### src/rtl/uart_rx.sv
// uart_rx: 8N1 serial receiver with a per-bit oversampling counter,
// a one-byte output buffer and sticky framing/overrun flags.
module uart_rx #(
    parameter int CLKS_PER_BIT = 868
) (
    input  logic       clk,
    input  logic       rstd,
    input  logic       rxd,
    input  logic       rx_rd,
    output logic [7:0] rx_data,
    output logic       rx_valid,
    output logic       overrun,
    output logic       frame_err,
    output logic       busy
);
    localparam int CW = $clog2(CLKS_PER_BIT);
    localparam logic [CW-1:0] HALF = CW'(CLKS_PER_BIT / 2 - 1);
    localparam logic [CW-1:0] FULL = CW'(CLKS_PER_BIT - 1);

    typedef enum logic [2:0] {IDLE, START, DATA, STOP, WAIT_HI} state_t;

    state_t state, state_n;
    logic s1, rxs;
    logic [CW-1:0] clk_cnt;
    logic [2:0] bit_cnt;
    logic [7:0] shift;
    logic accept, accept_n, clr_cnt, sample, to_data, ferr_set, counting;

    assign busy = (state != IDLE);
    assign counting = (state == START) || (state == DATA) || (state == STOP);

    always_comb begin
        state_n  = state;
        clr_cnt  = 1'b0;
        sample   = 1'b0;
        to_data  = 1'b0;
        accept_n = 1'b0;
        ferr_set = 1'b0;
        case (state)
            IDLE: begin
                clr_cnt = !rxs;
                state_n = rxs ? IDLE : START;
            end
            START: if (clk_cnt == HALF) begin
                clr_cnt = 1'b1;
                to_data = !rxs;
                state_n = rxs ? IDLE : DATA;
            end
            DATA: if (clk_cnt == FULL) begin
                clr_cnt = 1'b1;
                sample  = 1'b1;
                state_n = (bit_cnt == 3'd7) ? STOP : DATA;
            end
            STOP: if (clk_cnt == FULL) begin
                clr_cnt  = 1'b1;
                accept_n = rxs;
                ferr_set = !rxs;
                state_n  = rxs ? IDLE : WAIT_HI;
            end
            WAIT_HI: state_n = rxs ? IDLE : WAIT_HI;
            default: state_n = IDLE;
        endcase
    end

    always_ff @(posedge clk) begin
        if (!rstd) begin
            s1        <= 1'b1;
            rxs       <= 1'b1;
            state     <= IDLE;
            clk_cnt   <= '0;
            bit_cnt   <= '0;
            shift     <= '0;
            accept    <= 1'b0;
            rx_data   <= '0;
            rx_valid  <= 1'b0;
            overrun   <= 1'b0;
            frame_err <= 1'b0;
        end else begin
            s1      <= rxd;
            rxs     <= s1;
            state   <= state_n;
            clk_cnt <= clr_cnt ? '0 : (counting ? clk_cnt + 1'b1 : clk_cnt);
            bit_cnt <= to_data ? 3'd0 : (sample ? bit_cnt + 3'd1 : bit_cnt);
            if (sample)
                shift[bit_cnt] <= rxs;
            accept <= accept_n;
            // A read in the load cycle frees the buffer, so the new byte wins
            if (accept && (!rx_valid || rx_rd))
                rx_data <= shift;
            rx_valid  <= accept ? 1'b1 : (rx_rd ? 1'b0 : rx_valid);
            overrun   <= (accept && rx_valid && !rx_rd) || (overrun && !rx_rd);
            frame_err <= ferr_set || (frame_err && !rx_rd);
        end
    end
endmodule

### config.mk
export PLATFORM = ihp-sg13g2
export DESIGN_NAME = uart_rx
export DESIGN_NICKNAME = d
export VERILOG_FILES = /design/src/rtl/uart_rx.sv
export SDC_FILE = /design/constraint.sdc
export NUM_CORES = 1
export LEC_CHECK = 0
export BUFFER_PORTS_ARGS = -buffer_cell sg13g2_buf_4
export CAP_MARGIN = 20
export CORE_MARGIN = 20
export CORE_UTILIZATION = 30
export CTS_CLUSTER_DIAMETER = 80
export DETAILED_ROUTE_END_ITERATION = 8
export PLACE_DENSITY_LB_ADDON = 0.05
export SETUP_SLACK_MARGIN = 0.4
export SLEW_MARGIN = 20
export SYNTH_ARGS = -nofsm -noshare
export SYNTH_HDL_FRONTEND = slang
export SYNTH_SLANG_ARGS = --single-unit
### constraint.sdc
create_clock -name clk -period 2.7 [get_ports clk]
set_input_delay 0.135 -clock clk [delete_from_list [all_inputs] [get_ports clk]]
set_output_delay 0.135 -clock clk [all_outputs]
set_load 0.01 [all_outputs]
* Yosys cells after proc, flatten, opt, wreduce, memory -nomap -nowiden *
Cells that the tools add are included.

storage, ports and cells
  input bits = 4
  flip-flop bits (word level) = 38
  word-level logic and storage cells = 69

operators by class
  muxes and demuxes = 21
  bitwise operators = 1
  $add $sub $neg = 2
  eq/ne operators = 10
  reductions and logical operators = 22
  order comparisons = 2

operators with widths
  cell                     count
  $pmux W3 S5              1
  $mux W1                  12
  $mux W3                  4
  $add A10 B1 Y10 const B  1
  $eq A10 B10 Y1 const B   1
  $eq A10 B9 Y1 const B    1
  $bwmux W8                1
  $eq A3 B2 Y1 const B     2
  $eq A3 B3 Y1 const B     2
  $logic_and A1 B1 Y1      6
  $ne A2 B1 Y1 const B     3
  $reduce_and A3 Y1        2
  $reduce_or A2 Y1         3
  $logic_or A1 B1 Y1       5
  $lt A3 B4 Y1 const B     1
  $add A3 B1 Y3 const B    1
  $demux W1 S3             1
  $eq A3 B1 Y1 const B     1
  $ge A3 B1 Y1 const B     1
  $logic_not A1 Y1         3
  $logic_not A3 Y1         1
  $pmux W1 S3              1
  $reduce_bool A3 Y1       1
  $mux W2                  1
  2 further kinds          2

* Logic depth before layout (Yosys ltp) *
Gate-level depths: netlist (run 1).

  word-level depth = 5
  mapped depth = 7
  depth with buffers taken out = 5

* Least setup slack after synthesis (run 1) *
OpenSTA, ideal clock, no wires.

  kind = flip-flop to flip-flop
  start point = register clk_cnt[5]
  end point = register shift[2]
  path buffers = 2
  clock period less this slack = 1.138 ns
  slack = 1.562 ns
  data required time = 2.582 ns
  stages on the path, launching flop included = 8
  data arrival time = 1.021 ns
  cells stage by stage = dfrbpq_1 > and2_1 > buf_4 > nand4_1 > buf_4 > nor4_2 > nand3b_1 > mux2_1

on the way
  longest elaborated chain between the ends = 3

ends and longest elaborated chain
  element                        RTL line  source
  start, declared                24        logic [CW-1:0] clk_cnt;
  start signal, assigned         82        clk_cnt <= clr_cnt ? '0 : (counting ? clk_cnt + 1'b1 : clk_cnt);
  $eq A10 B10 Y1                 49        DATA: if (clk_cnt == FULL) begin
  $mux W1                        49
  $mux W1                        39        case (state)
  end signal, assigned by index  85        shift[bit_cnt] <= rxs;
  end, declared                  26        logic [7:0] shift;

No other way between the ends.
A chain may end at the register's enable or synchronous reset.

* Final worst setup path (run 1) *
  start point = register clk_cnt[5]
  end point = register shift[5]

The elaborated chain is that of the path after synthesis.

==> flow_summary.ini, run 1 <==
[global_route]
grtUsageTotal_pct = 3.66
grt_overflow = 0
grt_max_degree = 9
grt_pass1_wl_mm = 8.73
antenna_found_initial = 0
grt_pass1_vias = 1468

[flow_run]
maxCapViolCount = 0

[clock_network]
htreeDepth = 3
cts_tree = built
numCtsBuffers = 9
postCtsHoldBufs = 0
clock_latency_ns = 0.23
clockBufferDepth = 2
post-cts-setup-buffers = 0
clk_pin_slew_worst_paths_ns = 0.04
cts_resized = 0
clkSinkCount = 38
cts-root-buf = buf_4

[synth]
synth_cell_types = 28
synthesis.instances = 199
yosysWarnings = 1
ys_ff_latch = 38
synth_seq_area_share_pct = 52.6
syn_area_mm2 = 0.00354
syn_area_per_cell_um2 = 17.8
synthFlopType = dfrbpq_1

[timing]
hold_violations = 0
worst_slew_pin_slew_ns = 0.372
finalSetupTns_ns = 0
clock.fmax_ghz = 0.690
drv_slew = 0
finalSetupViolCount = 0
slew_headroom_pct = 85.1
drv_fanout = 0
fin_crit_sh_pct = 53.7
fin_ws_ns = 1.25
holdWs_ns = 0.0463
period_needed_ns = 1.45
rsz0062_at_grt = no
fin_worst_skew_ns = 0.00528

[placed_design]
post-place-ws_ns = 1.24
portBuffers = 15
place_inst = 247
hpwlAfterDp_mm = 4.03
place_congestion = 0.453

[die]
fp.dieArea_mm2 = 0.0221
die_x_um = 149
taps = 0
initial_utilization_pct = 30.9
die_height_um = 149
fp.coreArea_mm2 = 0.0114
ios = 16
std_cell_rows = 28

[final_layout]
fillCellCount = 754
final_cell_mix = dfrbpq_1, tiehi, buf_4, nor2_1, and2_1
drive_gt1_share_pct = 10.5
antenna_cells = 0
finalNonFillerCells = 258
fin_nets = 262
area_growth_pct = 16.2

[route]
drt_drc_violations_left = 0
drt_iter0_drc = 69
dr.pass1.iters = 4
via_per_inst = 5.33
avgRoutedWirePerCell_um = 20.8
dr_wl_metal3_mm = 2.36
wl_metal4_um = 29
metal2_length_mm = 2.97
postRouteAntennaNets = 0
wl_mm = 5.35
num_vias = 1375

[run_status]
outcome = completed

[worst_setup_path]
crit_arrival_ns = 1.56
critical_path_class = reg -> reg
cp.buffers_inverters = 0
critical_path.top_delay_family = simple AND/OR/NAND/NOR gates
startpoint_type = flop
critPathMaxStageDelay_ns = 0.36
worstPathMaxFanout = 7
end_kind = flop
slowest_stage = nand4_1
required_ns = 2.81
cp_cell_sequence = and2_1 > nand4_1 > nor3_1 > nand2_1 > mux2_1

[power_and_ir_drop]
powerDensity_mw_per_mm2 = 264
ir_drop_v = 0.00152
p_leak_nw = 468

[min_path]
hold_class = in -> reg
## registers in the layout, summed over array words and instances (netlist names)
signal and flops:
rxs 1, state 3, s1 1, accept 1, shift 8, frame_err 1
rx_data 8, overrun 1, bit_cnt 3, clk_cnt 10, rx_valid 1
## through the flow
step | util [%] | total power [mW] | cell area (um2)
2_1_floorplan | - | 0.822 | 3800
3_3_place_gp | 34.7 | 0.840 | 3970
3_5_place_dp | 34.7 | 0.839 | 3970
4_1_cts | 35.9 | 1.10 | 4110
5_1_grt | 35.9 | 1.13 | 4110
6_report | 35.9 | 1.08 | 4110
## synthesized netlist by cell type, types with 3 or more instances
| cell type | number | share of area (%) |
|---|---|---|
| and2_1 | 18 | 4.6 |
| dfrbpq_1 | 38 | 53 |
| nor4_1 | 5 | 1.5 |
| or2_1 | 3 | 0.77 |
| nand2_1 | 17 | 3.5 |
| nand4_1 | 4 | 1.2 |
| nand2b_1 | 5 | 1.3 |
| nand3_1 | 8 | 2.1 |
| xor2_1 | 5 | 2.1 |
| nor2_1 | 21 | 4.3 |
| buf_2 | 3 | 0.77 |
| nor2b_1 | 9 | 2.3 |
| buf_4 | 3 | 1.2 |
| xnor2_1 | 7 | 2.9 |
| inv_1 | 5 | 0.77 |
| nor3_1 | 5 | 1.3 |
| o21ai_1 | 8 | 2.1 |
| buf_1 | 5 | 1.0 |
| mux2_1 | 17 | 8.7 |
## cells by family after synthesis
kind of cell / share of synthesized area [%]
simple gates: 26.8
flops: 52.6
mux: 8.72
other cells: 0.205
compound gates: 2.87
buf+inv: 3.80
xor+xnor: 4.93
## cell type report
cell class / instances / area (um2) / area share (%)
flip-flops and latches: 38 / 1860 / 45.3
multi-input cells: 144 / 1530 / 37.3
tie cells: 38 / 276 / 6.71
repair buffers: 22 / 269 / 6.54
clock buffers: 9 / 131 / 3.18
inverters: 5 / 27.2 / 0.663
clock inverters: 2 / 10.9 / 0.265
## power by group
group          internal (mW)  switching, mW
combinational         0.0223         0.0344
sequential             0.768        0.00522
clock                  0.124          0.130
## final timing paths
check                          start                    end  slack, ns  cells after the start
max          clk_cnt[5]$_SDFFE_PP0P_  shift[5]$_SDFFE_PN0P_       1.25                      5
min                            rx_rd     overrun$_SDFF_PN0_       0.05                      2
max reg2reg  clk_cnt[5]$_SDFFE_PP0P_  shift[5]$_SDFFE_PN0P_       1.25                      5
min reg2reg            s1$_SDFF_PN1_         rxs$_SDFF_PN1_       0.27                      1
## per-layer routing
metal | track usage, % | share of wire, % | up-vias
Metal5 | 0 | 0 | -
Metal4 | 0 | 0.54 | 0
Metal3 | 5.98 | 44 | 8
Metal2 | 9.02 | 55 | 591
Metal1 | - | - | 776
Note: power is estimated with default switching activity, not from simulation.
==> run 2: changes to the inputs <==
clock period = 1.25 ns   (was 2.7 ns; I/O delays follow)
==> run 2 against run 1 <==
  * Largest cell class unchanged
  * Non-clock buffer count is 47 higher
  * Hold slack worse by 0.022 ns
  * Utilization is 5.1 points higher
  * Critical path type unchanged
==> flow_summary.ini, run 2 (synthesis results as in run 1) <==
[route]
num_vias = 1518
via_per_inst = 4.90
avgRoutedWirePerCell_um = 19.1
dr.pass1.iters = 4
drt_drc_violations_left = 0
postRouteAntennaNets = 0
wl_mm = 5.92
drt_iter0_drc = 52

[placed_design]
portBuffers = 15
hpwlAfterDp_mm = 4.28
place_congestion = 0.453

[global_route]
grt_pass1_vias = 1624
grt_pass1_wl_mm = 9.66
grt_overflow = 0
antenna_found_initial = 0
grtUsageTotal_pct = 3.99
grt_max_degree = 9

[worst_setup_path]
crit_arrival_ns = 1.23
rr_worst_depth = 7
rrSetupSlack_ns = 0.14
required_ns = 1.37
crit_end = state[0]$_SDFFE_PN0P_
worstPathMaxFanout = 4
crit_start = clk_cnt[5]$_SDFFE_PP0P_
startpoint_type = flop
slowest_stage = dfrbpq_2
cp_cell_sequence = and2_1 > nand4_1 > buf_2 > buf_1 > o21ai_1 > nand2_1 > mux2_1
critPathMaxStageDelay_ns = 0.19
end_kind = flop
r2r-end = state[0]$_SDFFE_PN0P_
r2r-start = clk_cnt[5]$_SDFFE_PP0P_
critical_path_class = reg -> reg

[clock_network]
clk_pin_slew_worst_paths_ns = 0.04
cts-root-buf = buf_4
numCtsBuffers = 9
clkSinkCount = 38
cts_tree = built
clockBufferDepth = 2
htreeDepth = 3
clock_latency_ns = 0.23

[die]
die_x_um = 149
taps = 0
std_cell_rows = 28
initial_utilization_pct = 30.9
fp.dieArea_mm2 = 0.0221
die_height_um = 149
fp.coreArea_mm2 = 0.0114
ios = 16

[timing]
worst_slew_pin_slew_ns = 0.200
hold_violations = 0
clock.fmax_ghz = 0.901
fin_worst_skew_ns = 0.00656
drv_fanout = 0
fin_crit_sh_pct = 88.8
period_needed_ns = 1.11
finalSetupViolCount = 0
rsz0062_at_grt = yes
finalSetupTns_ns = 0
drv_slew = 0
slew_headroom_pct = 92.0

[final_layout]
ff_latch_area_mm2 = 0.00188
fillCellCount = 753
drive_gt1_share_pct = 22.9
top_regs = clk_cnt: 10 flops, rx_data: 8 flops, shift: 8 flops
largest_register_ffs = 10
final_common_cell = buf_1
final_cell_mix = buf_1, tiehi, dfrbpq_1, buf_4, nor2_1
area_growth_pct = 32.6
regMostFlops = clk_cnt
multi_input_area_mm2 = 0.00163
fin_nets = 309
antenna_cells = 0

[min_path]
hold_class = in -> reg

[run_status]
outcome = completed

[power_and_ir_drop]
ir_drop_v = 0.00485
p_total_mw = 2.45
p_leak_nw = 434
powerDensity_mw_per_mm2 = 522

[flow_run]
maxCapViolCount = 0
run 2: worst min path at each step:
stage | to | slack (ns) | start | cells past startpoint
after floorplan | overrun$_SDFF_PN0_ | 0.12 | rx_rd | 1
after global placement | overrun$_SDFF_PN0_ | 0.21 | rx_rd | 2
after detailed placement | overrun$_SDFF_PN0_ | 0.21 | rx_rd | 2
after CTS | state[2]$_SDFFE_PN0P_ | 0.01 | rstd | 3
after global routing | state[2]$_SDFFE_PN0P_ | 0.02 | rstd | 3
final | state[2]$_SDFFE_PN0P_ | 0.02 | rstd | 3
run 2: final cells by class:
class	instances	share of cell area, %
multi-input combinational	144	34.8
clock inverter	2	0.232
clock buffer	14	3.56
sequential	38	40.1
inverter	5	0.580
tie	38	5.88
timing repair buffer	69	14.9
run 2: metal layers:
metal / part of all wire [%] / vias to the layer above / routed length, um / GRT usage, %
Metal4: 1.4 / 0 / 81 / 0
Metal5: 0 / - / 0 / 0
Metal3: 41 / 18 / 2440 / 6.05
Metal1: - / 878 / - / -
Metal2: 57 / 622 / 3390 / 10.5
run 2: worst max-delay path: cells and delay by family, from the launching register on:
kind | cells | cell delay (ns)
compound gates | 1 | 0.13
buf+inv | 2 | 0.23
flops | 1 | 0.19
mux | 1 | 0.14
simple gates | 3 | 0.30
run 2: report_power, final:
part | internal, mW | switching [mW]
clock | 0.313 | 0.293
sequential | 1.66 | 0.0133
combinational | 0.0785 | 0.0869
total | 2.05 | 0.393
run 2: repair_timing:
item | 4_1_cts | 5_1_grt
setup buffers | 20 | 8
hold buffers | 3 | 0
hold endpoints to repair | 3 | 0
resized for setup | 30 | 3
gates cloned | 0 | 0
endpoints found under the setup margin | 35 | 35
pin swaps | 14 | 6
run 2: per-stage QoR:
stage | util [%] | cell area, um2 | setup slack [ns] | hold slack [ns] | std cells
after CTS | 40.4 | 4620 | 0.121 | 0.0149 | 302
after global routing | 41.0 | 4690 | 0.0485 | 0.0198 | 310
final | 41.0 | 4690 | 0.140 | 0.0247 | 310
after floorplan | - | 3890 | 0.187 | 0.121 | 236
after global placement | 36.1 | 4120 | 0.0401 | 0.213 | 263
after detailed placement | 36.1 | 4120 | 0.0302 | 0.211 | 263
==> run 3: changes to the inputs <==
CORE_UTILIZATION = 53   (was 30)
HOLD_SLACK_MARGIN = 0.05   (was unset)
==> run 3 against run 2 <==
  * Hold slack better by 0.053 ns
  * Sequential power hardly changed
  * Non-clock buffer count fell by 8
  * Sequential cell count did not move
  * First-iteration DRC count rose by 85%
  * Largest power group unchanged
==> flow_summary.ini, run 3 (synthesis results as in run 1) <==
[clock_network]
numCtsBuffers = 9
clock_latency_ns = 0.22
htreeDepth = 3
cts_tree = built
cts-root-buf = buf_4
clkSinkCount = 38
clk_pin_slew_worst_paths_ns = 0.04
clockBufferDepth = 2

[worst_setup_path]
end_kind = flop
rrSetupSlack_ns = 0.14
cp.buffers_inverters = 3
critical_path.top_delay_family = buffers and inverters
critPathMaxStageDelay_ns = 0.19
slowest_stage = dfrbpq_2
worstPathMaxFanout = 8
startpoint_type = flop
cp_cell_sequence = buf_1 > buf_8 > nor2b_2 > and3_1 > a22oi_1 > o21ai_1 > buf_2 > nor2_1
crit_arrival_ns = 1.22
required_ns = 1.36
critical_path_class = reg -> reg

[timing]
fin_crit_sh_pct = 89.1
drv_fanout = 0
slew_headroom_pct = 92.6
drv_slew = 0
fin_worst_skew_ns = 0.00514
finalSetupViolCount = 0
worst_slew_pin_slew_ns = 0.184
clock.fmax_ghz = 0.898
finalSetupTns_ns = 0
fin_ws_ns = 0.137
period_needed_ns = 1.11
rsz0062_at_grt = yes
hold_violations = 0

[route]
dr.pass1.iters = 4
via_per_inst = 5.34
avgRoutedWirePerCell_um = 19.0
wl_mm = 5.73
drt_drc_violations_left = 0
num_vias = 1613
postRouteAntennaNets = 0
drt_iter0_drc = 96

[placed_design]
portBuffers = 15
place_congestion = 0.453
place_inst = 254
hpwlAfterDp_mm = 4.15
post-place-ws_ns = 0.0235

[die]
taps = 0
std_cell_rows = 20
initial_utilization_pct = 57.7
ios = 16
fp.coreArea_mm2 = 0.00613
fp.dieArea_mm2 = 0.0148
die_x_um = 122
die_height_um = 122

[global_route]
grt_overflow = 0
antenna_found_initial = 0
grt_pass1_vias = 1537
grt_max_degree = 9
grtUsageTotal_pct = 5.70
grt_pass1_wl_mm = 9.22

[final_layout]
final_cell_mix = tiehi, buf_1, dfrbpq_1, buf_4, nor2_1
finalNonFillerCells = 302
area_growth_pct = 31.0
final_common_cell = tiehi
drive_gt1_share_pct = 24.2
top_regs = clk_cnt: 10 flops, rx_data: 8 flops, shift: 8 flops
fin_nets = 301
regMostFlops = clk_cnt
largest_register_ffs = 10
antenna_cells = 0

[run_status]
outcome = completed

[power_and_ir_drop]
ir_drop_v = 0.00437
powerDensity_mw_per_mm2 = 524
p_leak_nw = 120

[flow_run]
maxCapViolCount = 0

[min_path]
hold_class = in -> reg
==> run 3: changes by cell type in the layout (fill, tap and decap cells not counted), sizes merged <==
cell,before,now
buf,80,72
==> run 3: layout make-up <==
cell class,count,area (um2)
Tie cell,38,276
Clock inverter,2,10.9
Inverter,5,27.2
Sequential cell,38,1880
Multi-Input combinational cell,144,1630
Clock buffer,14,167
Fill cell,270,1500
Timing Repair Buffer,61,640
==> run 3: worst register-to-register path: cells and delay by family (launching register included) <==
kind	cells	stage delay, ns
AO/OA/AOI/OAI	2	0.21
buffers and inverters	3	0.31
flip-flops	1	0.19
AND/OR/NAND/NOR	3	0.29
==> run 3: timing repair <==
| action | in CTS | in global routing |
|---|---|---|
| endpoints found under the setup margin | 35 | 35 |
| gates resized for setup | 22 | 9 |
| hold buffers | 3 | 0 |
| hold endpoints to repair | 4 | 0 |
| setup buffers | 19 | 10 |
| pin swaps | 14 | 8 |
| cloned | 0 | 0 |
==> run 3: through the flow <==
step | power, mW | instance area (um2) | utilization, % | hold WS (ns)
2_1_floorplan | 1.80 | 3890 | - | 0.121
3_3_place_gp | 1.82 | 4060 | 66.2 | 0.206
3_5_place_dp | 1.83 | 4060 | 66.2 | 0.210
4_1_cts | 2.44 | 4520 | 73.8 | 0.0650
5_1_grt | 2.52 | 4630 | 75.5 | 0.0812
6_report | 2.43 | 4630 | 75.5 | 0.0772
==> run 3: path summary, 6_finish.rpt <==
check                                        startpoint                      end  depth (start not counted)
worst max-delay path            clk_cnt[5]$_SDFFE_PP0P_  clk_cnt[7]$_SDFFE_PP0P_                          8
worst min-delay path                               rstd       overrun$_SDFF_PN0_                          3
worst max register to register  clk_cnt[5]$_SDFFE_PP0P_  clk_cnt[7]$_SDFFE_PP0P_                          8
worst min register to register            s1$_SDFF_PN1_           rxs$_SDFF_PN1_                          1
==> run 3: metal layers <==
layer | routed length (um) | GRT usage (%)
Metal3 | 2230 | 7.60
Metal2 | 3270 | 16.2
Metal4 | 212 | 0.0979
Metal5 | 14 | 0
==> run 3: power by group <==
part | switching [mW] | internal [mW] | total [mW]
clock | 0.278 | 0.313 | 0.591
combinational | 0.0868 | 0.0754 | 0.162
sequential | 0.0138 | 1.66 | 1.68
